File: src/rtl/fir_out_fifo.sv
`default_nettype none
// ============================================================================
// Module      : fir_out_fifo
// Description : Show-ahead output FIFO behind the FIR stage. It provides
//               registered PAUSE back-pressure and a sticky overflow flag.
// Revision    : 1.0 - initial release
// ============================================================================
module fir_out_fifo #(
    parameter int NB       = 8,
    parameter int DEPTH    = 16,
    parameter int PAUSE_TH = 12
) (
    input  logic                     CLK,
    input  logic                     RST_n,
    input  logic [NB-1:0]            DIN,
    input  logic                     VIN,
    input  logic                     READY,
    output logic [NB-1:0]            DOUT,
    output logic                     VOUT,
    output logic                     PAUSE,
    output logic                     OVF,
    output logic [$clog2(DEPTH):0]   COUNT
);

    localparam int                 c_AW       = $clog2(DEPTH);
    localparam logic [c_AW:0]      c_DEPTH    = (c_AW+1)'(DEPTH);
    localparam logic [c_AW:0]      c_PAUSE_TH = (c_AW+1)'(PAUSE_TH);
    localparam logic [c_AW:0]      c_CNT_ONE  = (c_AW+1)'(1);
    localparam logic [c_AW-1:0]    c_PTR_ONE  = c_AW'(1);

    logic [NB-1:0]   r_mem [DEPTH];
    logic [c_AW-1:0] r_wr_ptr;
    logic [c_AW-1:0] r_rd_ptr;
    logic [c_AW:0]   r_count;
    logic            r_pause;
    logic            r_ovf;

    logic            w_empty;
    logic            w_full;
    logic            w_pop;
    logic            w_push;
    logic            w_drop;
    logic [c_AW:0]   w_count_nxt;

    assign w_empty = (r_count == '0);
    assign w_full  = (r_count == c_DEPTH);

    // A pop frees the slot on the same edge, so a full FIFO still accepts a push.
    assign w_pop   = !w_empty && READY;
    assign w_push  = VIN && (!w_full || w_pop);
    assign w_drop  = VIN && w_full && !w_pop;

    always_comb begin
        w_count_nxt = r_count;
        case ({w_push, w_pop})
            2'b10:   w_count_nxt = r_count + c_CNT_ONE;
            2'b01:   w_count_nxt = r_count - c_CNT_ONE;
            default: w_count_nxt = r_count;
        endcase
    end

    // Storage holds no reset; stale entries are never visible because DOUT is gated.
    always_ff @(posedge CLK) begin
        if (w_push) begin
            r_mem[r_wr_ptr] <= DIN;
        end
    end

    always_ff @(posedge CLK or negedge RST_n) begin
        if (!RST_n) begin
            r_wr_ptr <= '0;
            r_rd_ptr <= '0;
            r_count  <= '0;
            r_pause  <= 1'b0;
            r_ovf    <= 1'b0;
        end else begin
            if (w_push) begin
                r_wr_ptr <= r_wr_ptr + c_PTR_ONE;
            end
            if (w_pop) begin
                r_rd_ptr <= r_rd_ptr + c_PTR_ONE;
            end
            r_count <= w_count_nxt;
            r_pause <= (w_count_nxt >= c_PAUSE_TH);
            if (w_drop) begin
                r_ovf <= 1'b1;
            end
        end
    end

    assign VOUT  = !w_empty;
    assign DOUT  = w_empty ? '0 : r_mem[r_rd_ptr];
    assign PAUSE = r_pause;
    assign OVF   = r_ovf;
    assign COUNT = r_count;

endmodule
`default_nettype wire

File: config.mk
export PLATFORM = ihp-sg13g2
export DESIGN_NAME = fir_out_fifo
export DESIGN_NICKNAME = d
export VERILOG_FILES = /design/src/rtl/fir_out_fifo.sv
export SDC_FILE = /design/constraint.sdc
export NUM_CORES = 1
export LEC_CHECK = 0
export BUFFER_PORTS_ARGS = -buffer_cell sg13g2_buf_2
export CORE_UTILIZATION = 45
export DETAILED_ROUTE_END_ITERATION = 6
export PLACE_DENSITY_LB_ADDON = 0.08
export SYNTH_ARGS = -nofsm -noshare
export SYNTH_HDL_FRONTEND = slang
export SYNTH_SLANG_ARGS = --single-unit
File: constraint.sdc
create_clock -name CLK -period 2.7 [get_ports CLK]
set_input_delay 0.27 -clock CLK [delete_from_list [all_inputs] [get_ports CLK]]
set_output_delay 0.27 -clock CLK [all_outputs]
set_load 0.01 [all_outputs]
==> results of run 1 <==
## worst register-to-register path: cells and delay by family (launching register included)
| kind | cells | stage delay [ns] |
|---|---|---|
| multiplexers | 1 | 0.25 |
| AO/OA/AOI/OAI | 1 | 0.18 |
| flip-flops | 1 | 0.23 |
| AND/OR/NAND/NOR | 2 | 0.74 |
## state kept, by name (all words and copies together) (netlist names)
register	flops
r_rd_ptr	4
OVF	1
COUNT	5
r_wr_ptr	4
r_mem	128
PAUSE	1
## cell usage in the layout (no fill, tap or decap), types with 2 or more instances in the layout
master    count
dfrbpq_1    143
inv_1        21
a21oi_2       4
buf_2        32
nor2_1        4
mux2_1      136
buf_1        39
nand2_1      13
nand3_1       8
nand2b_1     11
nor2b_1       8
nor4_1        2
a21o_1        4
nor3_1        7
xnor2_1       7
a22oi_1       2
a21oi_1      15
xor2_1        2
o21ai_1      18
mux4_1       32
buf_16       16
tiehi       128
buf_8        33
and2_1        2
## final cells by class
class | instances | area (sq um) | share of cell area, %
Sequential cell | 143 | 7010 | 46.9
Multi-Input combinational cell | 282 | 4820 | 32.2
Clock buffer | 49 | 1500 | 10.1
Tie cell | 128 | 929 | 6.22
Timing Repair Buffer | 71 | 573 | 3.84
Clock inverter | 15 | 81.6 | 0.546
Inverter | 6 | 32.7 | 0.219
## cell families after synthesis
kind of cell    synth area share [%]
mux                             29.7
other cells                   0.0584
xor+xnor                        1.05
flops                           56.4
buf+inv                         4.80
compound gates                  3.58
simple gates                    4.45
## report_power, final
group	internal (mW)	total, mW	switching, mW
Sequential	4.28	4.69	0.407
Combinational	1.49	2.43	0.942
Clock	1.77	2.53	0.762
Total	7.54	9.65	2.11
## path summary, 6_finish.rpt
check / startpoint / endpoint / slack, ns / depth (start not counted)
worst max-delay path: COUNT[1] / DOUT[4] / 0.58 / 6
worst min-delay path: RST_n / COUNT[4] / 0.08 / 1
worst max register to register: COUNT[1] / r_mem[4][1] / 1.17 / 4
worst min register to register: OVF / OVF / 0.28 / 1
max in group asynchronous: RST_n / r_rd_ptr[1] / 2.11 / 3
min in group CLK: DIN[5] / r_mem[15][5] / 0.10 / 2
## per-stage QoR
stage	hold slack, ns	total power [mW]	cell area (sq um)
2_1_floorplan	0.286	6.54	13300
3_3_place_gp	0.274	7.11	13400
3_5_place_dp	0.277	7.17	13400
4_1_cts	0.0552	9.74	14900
5_1_grt	0.0503	10.1	14900
6_report	0.0766	9.65	14900
## metal layers
| layer | up-vias | track usage (%) | share of wire [%] |
|---|---|---|---|
| Metal1 | 2172 | - | - |
| Metal3 | 27 | 12.4 | 47 |
| Metal5 | - | 0 | 0.094 |
| Metal2 | 1939 | 17.5 | 52 |
| Metal4 | 3 | 0 | 0.51 |
==> reports/qor.txt, run 1 <==
Status: finished with violations
Failing checks: fanout limit
Commonest cells post-synth: dfrbpq_1 (143), mux2_1 (136), mux4_1 (32)
Largest area contributor in the netlist: dfrbpq_1
Leakage: 859 nW
Largest net degree at the start of global routing: 17
Clk_skew: 0.00496 ns
RSZ-0062 raised after global routing: no
Period utilization: 78.7%
CP top delay family: simple AND/OR/NAND/NOR gates
Hold Path Class: in -> async
Total congestion overflow: 0
Worst Path Buf+Inv: 2
DR pass1 iterations: 4
Vias in the first global route: 4557
Highest cell delay on the worst timing path: 0.40 ns
Synth area leaders: dfrbpq_1 (56%), mux2_1 (20%), mux4_1 (9.8%)
Worst EP required: 2.43 ns
Final min period: 2.12 ns
DIE HEIGHT: 201 um
Die area: 0.0405 sq mm
Worst-Margin Slew: 0.591 ns
Vias/cell: 5.97
Core region area: 0.0269 sq mm
Post-Syn Area per Cell: 25.6 sq um
Synth Cell Area: 0.0124 sq mm
Fmax: 0.471 GHz
WL Metal2: 11.1 mm
Post-CTS Setup Inserts: 0
PostCTS Resize Cnt: 0
Most used DFF post-synth: dfrbpq_1
Post-synthesis cell type count: 31
Startpoint types: flop
Hold-fix buffers at CTS: 0
Clock buffer count from CTS: 49
Initial antenna violation count: 0
Hold Vio Cnt, Final: 0
TritonCTS clock tree: done
Metal3 wire length: 10.1 mm
Max Cap Viol: 0
Share of Yosys cell area claimed by the top area cell type: 56.4%
GP Congestion: 0.441
Syn. warnings: 1
CP Class: reg -> out
GRT Util Overall: 7.36%
Total Wirelength: 21.2 mm
Number of H-tree levels: 5
Peak supply drop: 7.12 mV
Area growth, synth to finish: 20.3%
Max-fanout violation count: 1
Slowest cell on crit path: nor4_2
Boundary Pins: 28
Pwr Density: 646 mW/mm^2
DRT iter0 DRCs: 193
Max Slew Vio Count: 0
Global-route wire length before repair: 33.1 mm
Worst Slack Setup Final: 0.576 ns
Filler cell count: 1367
Register area share after synthesis: 56.4%
PortBufs: 27
Post-detail-place hpwl: 14.9 mm
Setup crit end kind: output pin
Share of post-route cells with drive strength above 1: 12.4%
Antenna cells: 0
Die extent in x: 201 um
Site Rows: 43
Most frequent cell after synthesis: dfrbpq_1
Max-slew headroom: 76.4%
Clk Latency, worst-skew pair: 0.37 ns
Metal4 Routed Length: 108 um
Setup tns final: 0 ns
Tap Cells: 0
Post-layout util: 55.5%
FF+latch count, synth: 143
Placed insts: 630
Initial Util: 46.2%
DP Worst Slack: 0.923 ns
Clk root buf: buf_8
WP data arrival: 1.85 ns
Routed via count: 4141
Final Setup Violations: 0
Clk pin slew, worst setup/hold paths: 0.03 ns
Sink Count: 143
Post-DRT Antenna Nets: 0
Non-Filler Instances: 694
Average wire per standard cell: 30.6 um
DRC violations left: 0
Crit-path max FO: 8
Clock Path Buffers: 3
Post-Syn Instances: 485
Crit path cell chain: nor4_2 -> nand2_1 -> buf_1 -> o21ai_1 -> a21oi_1 -> buf_2
Fin nets: 693
No activity file was read; power rests on OpenSTA's default activity.
==> run 2: changes to the inputs <==
clock period = 2.2 ns   (was 2.7 ns; I/O delays follow)
==> reports/qor.txt, run 2 (synthesis gave the netlist of run 1 again) <==
CP Class: reg -> out (unchanged)
Startpoint types: flop (unchanged)
Global-route wire length before repair: 32.3 mm (was 33.1 mm)
Commonest non-fill, non-tap cell in the layout: dfrbpq_1 (unchanged)
Failing checks: fanout limit (unchanged)
Peak supply drop: 7.96 mV (was 7.12 mV)
TritonCTS clock tree: done (unchanged)
Core region area: 0.0269 sq mm (unchanged)
Post-DRT Antenna Nets: 0 (unchanged)
DRT iter0 DRCs: 154 (was 193)
Initial antenna violation count: 0 (unchanged)
Worst EP required: 1.98 ns (was 2.43 ns)
Fin nets: 701 (was 693)
DR pass1 iterations: 4 (unchanged)
Crit-path max FO: 8 (unchanged)
Hold Path Class: in -> async (unchanged)
Worst-Margin Slew: 0.532 ns (was 0.591 ns)
RSZ-0062 raised after global routing: no (unchanged)
Clk root buf: buf_8 (unchanged)
WP data arrival: 1.76 ns (was 1.85 ns)
Clk pin slew, worst setup/hold paths: 0.03 ns (about the same)
Fin Hold WS: 0.0441 ns (was 0.0766 ns)
Die extent in x: 201 um (unchanged)
Most frequent cells in the layout: dfrbpq_1 (143), mux2_1 (136), tiehi (128), buf_1 (47), buf_8 (33) (was dfrbpq_1 (143), mux2_1 (136), tiehi (128), buf_1 (39), buf_8 (33))
Largest net degree at the start of global routing: 17 (unchanged)
Worst Slack Setup Final: 0.223 ns (was 0.576 ns)
DRC violations left: 0 (unchanged)
Max-slew headroom: 78.8% (was 76.4%)
Site Rows: 43 (unchanged)
Post-CTS Setup Inserts: 0 (unchanged)
Total congestion overflow: 0 (unchanged)
DIE HEIGHT: 201 um (unchanged)
Boundary Pins: 28 (unchanged)
Most flops, register: r_mem (unchanged)
Initial Util: 46.2% (unchanged)
Total Wirelength: 20.7 mm (was 21.2 mm)
Most frequent CP cell: buf_1
PortBufs: 27 (unchanged)
Routed via count: 4110 (was 4141)
Filler cell count: 1360 (was 1367)
Crit path cell chain: buf_1 -> buf_1 -> mux4_1 -> mux2_1 -> o21ai_1 -> a21oi_1 -> buf_2 (was nor4_2 -> nand2_1 -> buf_1 -> o21ai_1 -> a21oi_1 -> buf_2)
Sink Count: 143 (unchanged)
Sequential fraction of design power: 48.4% (was 48.6%)
Max-fanout violation count: 1 (unchanged)
Placed Area: 0.0134 sq mm (about the same)
Fin area: 0.0150 sq mm (was 0.0149 sq mm)
GP Congestion: 0.441 (about the same)
Setup crit end kind: output pin (unchanged)
Number of H-tree levels: 5 (unchanged)
Max Cap Viol: 0 (unchanged)
Slowest cell on crit path: buf_1 (was nor4_2)
Pwr Density: 789 mW/mm^2 (was 646 mW/mm^2)
Fmax: 0.506 GHz
Die area: 0.0405 sq mm (unchanged)
NetSw: 2.58 mW (was 2.11 mW)
Cell-internal power: 9.26 mW (was 7.54 mW)
Tap Cells: 0 (unchanged)
Vias in the first global route: 4631 (was 4557)
Hold Vio Cnt, Final: 0 (unchanged)
Clock power share: 26.3% (about the same)
GRT Util Overall: 7.19% (was 7.36%)
DP Worst Slack: 0.570 ns (was 0.923 ns)
Period utilization: 89.9%
Max Slew Vio Count: 0 (unchanged)
Final min period: 1.98 ns
Max FFs per register: 128 (unchanged)
Leakage: 858 nW (was 859 nW)
Clock Path Buffers: 3 (unchanged)
Area growth, synth to finish: 20.9% (was 20.3%)
Final Setup Violations: 0 (unchanged)
Clock buffer count from CTS: 49 (unchanged)
Combinational Power Share: 25.3% (was 25.2%)
Setup tns final: 0 ns (unchanged)
Post-detail-place hpwl: 14.8 mm (was 14.9 mm)
Clk_skew: 0.00675 ns (was 0.00496 ns)
Highest cell delay on the worst timing path: 0.29 ns (was 0.40 ns)
Average wire per standard cell: 29.5 um (was 30.6 um)
Vias/cell: 5.85 (was 5.97)
Share of post-route cells with drive strength above 1: 12.3% (was 12.4%)
Antenna cells: 0 (unchanged)
Switching share of power: 21.8% (was 21.9%)
Status: finished with violations (unchanged)
Clk Latency, worst-skew pair: 0.37 ns (about the same)
## run 2: cell types whose count changed in the layout (fill, tap and decap cells not counted)
cell | before | now
buf_1 | 39 | 47
nand2_2 | 0 | 1
buf_4 | 0 | 1
dlygate4sd3_1 | 0 | 1
buf_2 | 32 | 30
nand2_1 | 13 | 12
## run 2: final timing paths
| kind | startpoint | end | slack, ns | depth (start not counted) |
|---|---|---|---|---|
| setup / recovery | r_rd_ptr[2] | DOUT[4] | 0.22 | 7 |
| hold / removal | RST_n | COUNT[1] | 0.04 | 1 |
| setup reg to reg | COUNT[1] | r_mem[0][0] | 0.63 | 5 |
| hold reg to reg | OVF | OVF | 0.29 | 1 |
| max in group asynchronous | RST_n | COUNT[4] | 1.66 | 3 |
| min in group CLK | DIN[4] | r_mem[15][4] | 0.08 | 2 |
## run 2: per-stage QoR
step                      std cells  util, %  power (mW)
final                           702     55.8        11.8
after CTS                       701     55.7        11.9
after global routing            702     55.8        12.4
after floorplan                 612        -        8.02
after detailed placement        637     49.8        8.79
after global placement          637     49.8        8.75
## run 2: layout make-up
type | count | area [sq um] | share of cell area [%]
clock buffer | 49 | 1500 | 10.0
clock inverter | 15 | 81.6 | 0.544
inverter | 6 | 32.7 | 0.217
multi-input combinational | 282 | 4820 | 32.1
sequential | 143 | 7010 | 46.7
tie | 128 | 929 | 6.19
timing repair buffer | 79 | 644 | 4.29
## run 2: power by group through the flow
stage	sequential [mW]	clock (mW)	combinational (mW)
after floorplan	5.56	0	2.46
after global placement	5.75	0	3.01
after detailed placement	5.77	0	3.02
after CTS	5.75	3.15	3.05
after global routing	5.84	3.28	3.29
final	5.73	3.11	3.00
## run 2: metal layers
layer,GRT usage [%],vias up,routed length (um)
Metal4,0.0442,2,151
Metal2,17.0,1875,10900
Metal5,0,-,10
Metal1,-,2196,-
Metal3,12.2,37,9640
## run 2: worst max-delay path, delay by kind of cell (launching register included)
kind / cells / cell delay, ns
buffers and inverters: 3 / 0.60
muxes: 2 / 0.35
DFF: 1 / 0.27
AOI/OAI and AO/OA: 2 / 0.17
## run 2: repair_timing
item,4_1_cts,5_1_grt
hold endpoints to repair,0,1
resized for setup,0,1
hold buffers,0,1
endpoints found under the setup margin,0,1
==> run 3: changes to the inputs <==
CORE_MARGIN = 20   (was unset)
GPL_ROUTABILITY_DRIVEN = 0   (was unset)
==> reports/qor.txt, run 3 (synthesis gave the netlist of run 1 again) <==
Tap Cells: 0 (unchanged)
Total Wirelength: 21.6 mm (was 20.7 mm)
Core region area: 0.0269 sq mm (unchanged)
Setup crit end kind: output pin (unchanged)
CP top delay family: buffers and inverters (unchanged)
Clk_skew: 0.00598 ns (was 0.00675 ns)
Peak supply drop: 11.5 mV (was 7.96 mV)
Beginning of the worst register-to-register path: COUNT[1] (unchanged)
Most frequent cells in the layout: dfrbpq_1 (143), mux2_1 (136), tiehi (128), buf_1 (50), buf_8 (34) (was dfrbpq_1 (143), mux2_1 (136), tiehi (128), buf_1 (47), buf_8 (33))
DIE HEIGHT: 206 um (was 201 um)
Post-detail-place hpwl: 15.0 mm (was 14.8 mm)
Crit. path cell count: 7 (unchanged)
Max FFs per register: 128 (unchanged)
Max Slew Vio Count: 0 (unchanged)
Total congestion overflow: 0 (unchanged)
Slowest cell on crit path: dfrbpq_1 (was buf_1)
Antenna cells: 0 (unchanged)
Number of H-tree levels: 5 (unchanged)
Routed via count: 4155 (was 4110)
Worst setup endpoint: DOUT[6] (was DOUT[4])
Fmax: 0.498 GHz (was 0.506 GHz)
Pwr Density: 789 mW/mm^2 (about the same)
Final min period: 2.01 ns (was 1.98 ns)
Crit path cell chain: buf_2 -> buf_1 -> mux4_1 -> mux2_1 -> o21ai_1 -> a21oi_1 -> buf_2 (was buf_1 -> buf_1 -> mux4_1 -> mux2_1 -> o21ai_1 -> a21oi_1 -> buf_2)
Final Setup Violations: 0 (unchanged)
DRC violations left: 0 (unchanged)
Clk root buf: buf_8 (unchanged)
PortBufs: 27 (unchanged)
Clk Latency, worst-skew pair: 0.37 ns (about the same)
Status: finished with violations (unchanged)
Clock Path Buffers: 3 (unchanged)
Hold Path Class: in -> reg (was in -> async)
Sink Count: 143 (unchanged)
Fin Hold WS: 0.0638 ns (was 0.0441 ns)
Initial antenna violation count: 0 (unchanged)
Period utilization: 91.3% (was 89.9%)
R2R Path End: r_mem[3][4] (was r_mem[0][0])
Clk pin slew, worst setup/hold paths: 0.02 ns (was 0.03 ns)
Startpoint types: flop (unchanged)
Setup tns final: 0 ns (unchanged)
Area growth, synth to finish: 21.0% (was 20.9%)
Highest cell delay on the worst timing path: 0.31 ns (was 0.29 ns)
Most frequent CP cell: buf_2 (was buf_1)
Die area: 0.0425 sq mm (was 0.0405 sq mm)
DR pass1 iterations: 4 (unchanged)
Global-route wire length before repair: 32.6 mm (was 32.3 mm)
Average wire per standard cell: 30.7 um (was 29.5 um)
Worst-Margin Slew: 0.486 ns (was 0.532 ns)
Vias in the first global route: 4510 (was 4631)
Non-Filler Instances: 704 (was 702)
Hold Crit Depth: 2
Initial Util: 46.2% (unchanged)
Placed insts: 640 (was 637)
Reg2reg path depth: 5 (unchanged)
Commonest non-fill, non-tap cell in the layout: dfrbpq_1 (unchanged)
Worst Path Buf+Inv: 3 (unchanged)
Fin nets: 703 (was 701)
Largest net degree at the start of global routing: 17 (unchanged)
Crit-path max FO: 8 (unchanged)
Worst Setup SP: r_rd_ptr[3] (was r_rd_ptr[2])
Vias/cell: 5.90 (was 5.85)
R2R Setup Slk: 0.65 ns (was 0.63 ns)
WP data arrival: 1.79 ns (was 1.76 ns)
Worst EP required: 1.98 ns (about the same)
Most flops, register: r_mem (unchanged)
DRT iter0 DRCs: 154 (unchanged)
GRT Util Overall: 7.04% (was 7.19%)
Failing checks: fanout limit (unchanged)
Hold-fix buffers at CTS: 0 (unchanged)
Clock buffer count from CTS: 49 (unchanged)
Leakage: 854 nW (was 858 nW)
Max Cap Viol: 0 (unchanged)
CP Class: reg -> out (unchanged)
Post-DRT Antenna Nets: 0 (unchanged)
Hold Vio Cnt, Final: 0 (unchanged)
RSZ-0062 raised after global routing: no (unchanged)
Share of post-route cells with drive strength above 1: 12.2% (was 12.3%)
Die extent in x: 206 um (was 201 um)
Site Rows: 43 (unchanged)
TritonCTS clock tree: done (unchanged)
Max-fanout violation count: 1 (unchanged)
Max-slew headroom: 80.6% (was 78.8%)
Filler cell count: 1361 (was 1360)
Boundary Pins: 28 (unchanged)
run 3: layout make-up:
class | count | area, sq um | area share (%)
clock buffers | 49 | 1500 | 10.0
multi-input cells | 282 | 4820 | 32.1
repair buffers | 81 | 664 | 4.42
tie cells | 128 | 929 | 6.18
clock inverters | 15 | 81.6 | 0.543
flip-flops and latches | 143 | 7010 | 46.6
inverters | 6 | 32.7 | 0.217
run 3: per-layer routing:
layer / GRT usage [%] / routed length [um] / vias up
Metal1: - / - / 2194
Metal2: 16.4 / 11100 / 1927
Metal3: 12.2 / 10300 / 34
Metal4: 0 / 184 / 0
Metal5: 0 / 0 / -
run 3: through the flow:
stage / setup WS, ns / area, sq um / utilization [%] / power [mW]
after floorplan: 0.933 / 13300 / - / 8.02
after global placement: 0.574 / 13400 / 50.0 / 8.78
after CTS: 0.129 / 15000 / 55.8 / 12.0
after global routing: 0.0512 / 15000 / 55.9 / 12.4
final: 0.191 / 15000 / 55.9 / 11.9
after detailed placement: 0.536 / 13400 / 50.0 / 8.82
run 3: worst min-delay path by stage:
stage,start,endpoint,slack [ns]
6_report,DIN[1],r_mem[7][1],0.06
5_1_grt,DIN[1],r_mem[7][1],0.05
4_1_cts,DIN[1],r_mem[7][1],0.05
3_5_place_dp,OVF,OVF,0.30
3_3_place_gp,OVF,OVF,0.30
2_1_floorplan,r_wr_ptr[1],r_wr_ptr[1],0.29
run 3: power by group:
part / switching, mW / internal [mW]
logic: 1.17 / 1.84
registers: 0.492 / 5.25
clock network: 0.932 / 2.17
run 3: worst register-to-register path, stage delays in order (launching register included):
cell	delay [ns]
dfrbpq_1	0.23
nor4_2	0.39
a21oi_2	0.19
nand2_1	0.06
buf_1	0.31
mux2_1	0.24
run 3: timing repair:
item | CTS | global route
setup endpoints to repair | 0 | 1
setup buffers | 0 | 0
resized for setup | 0 | 1
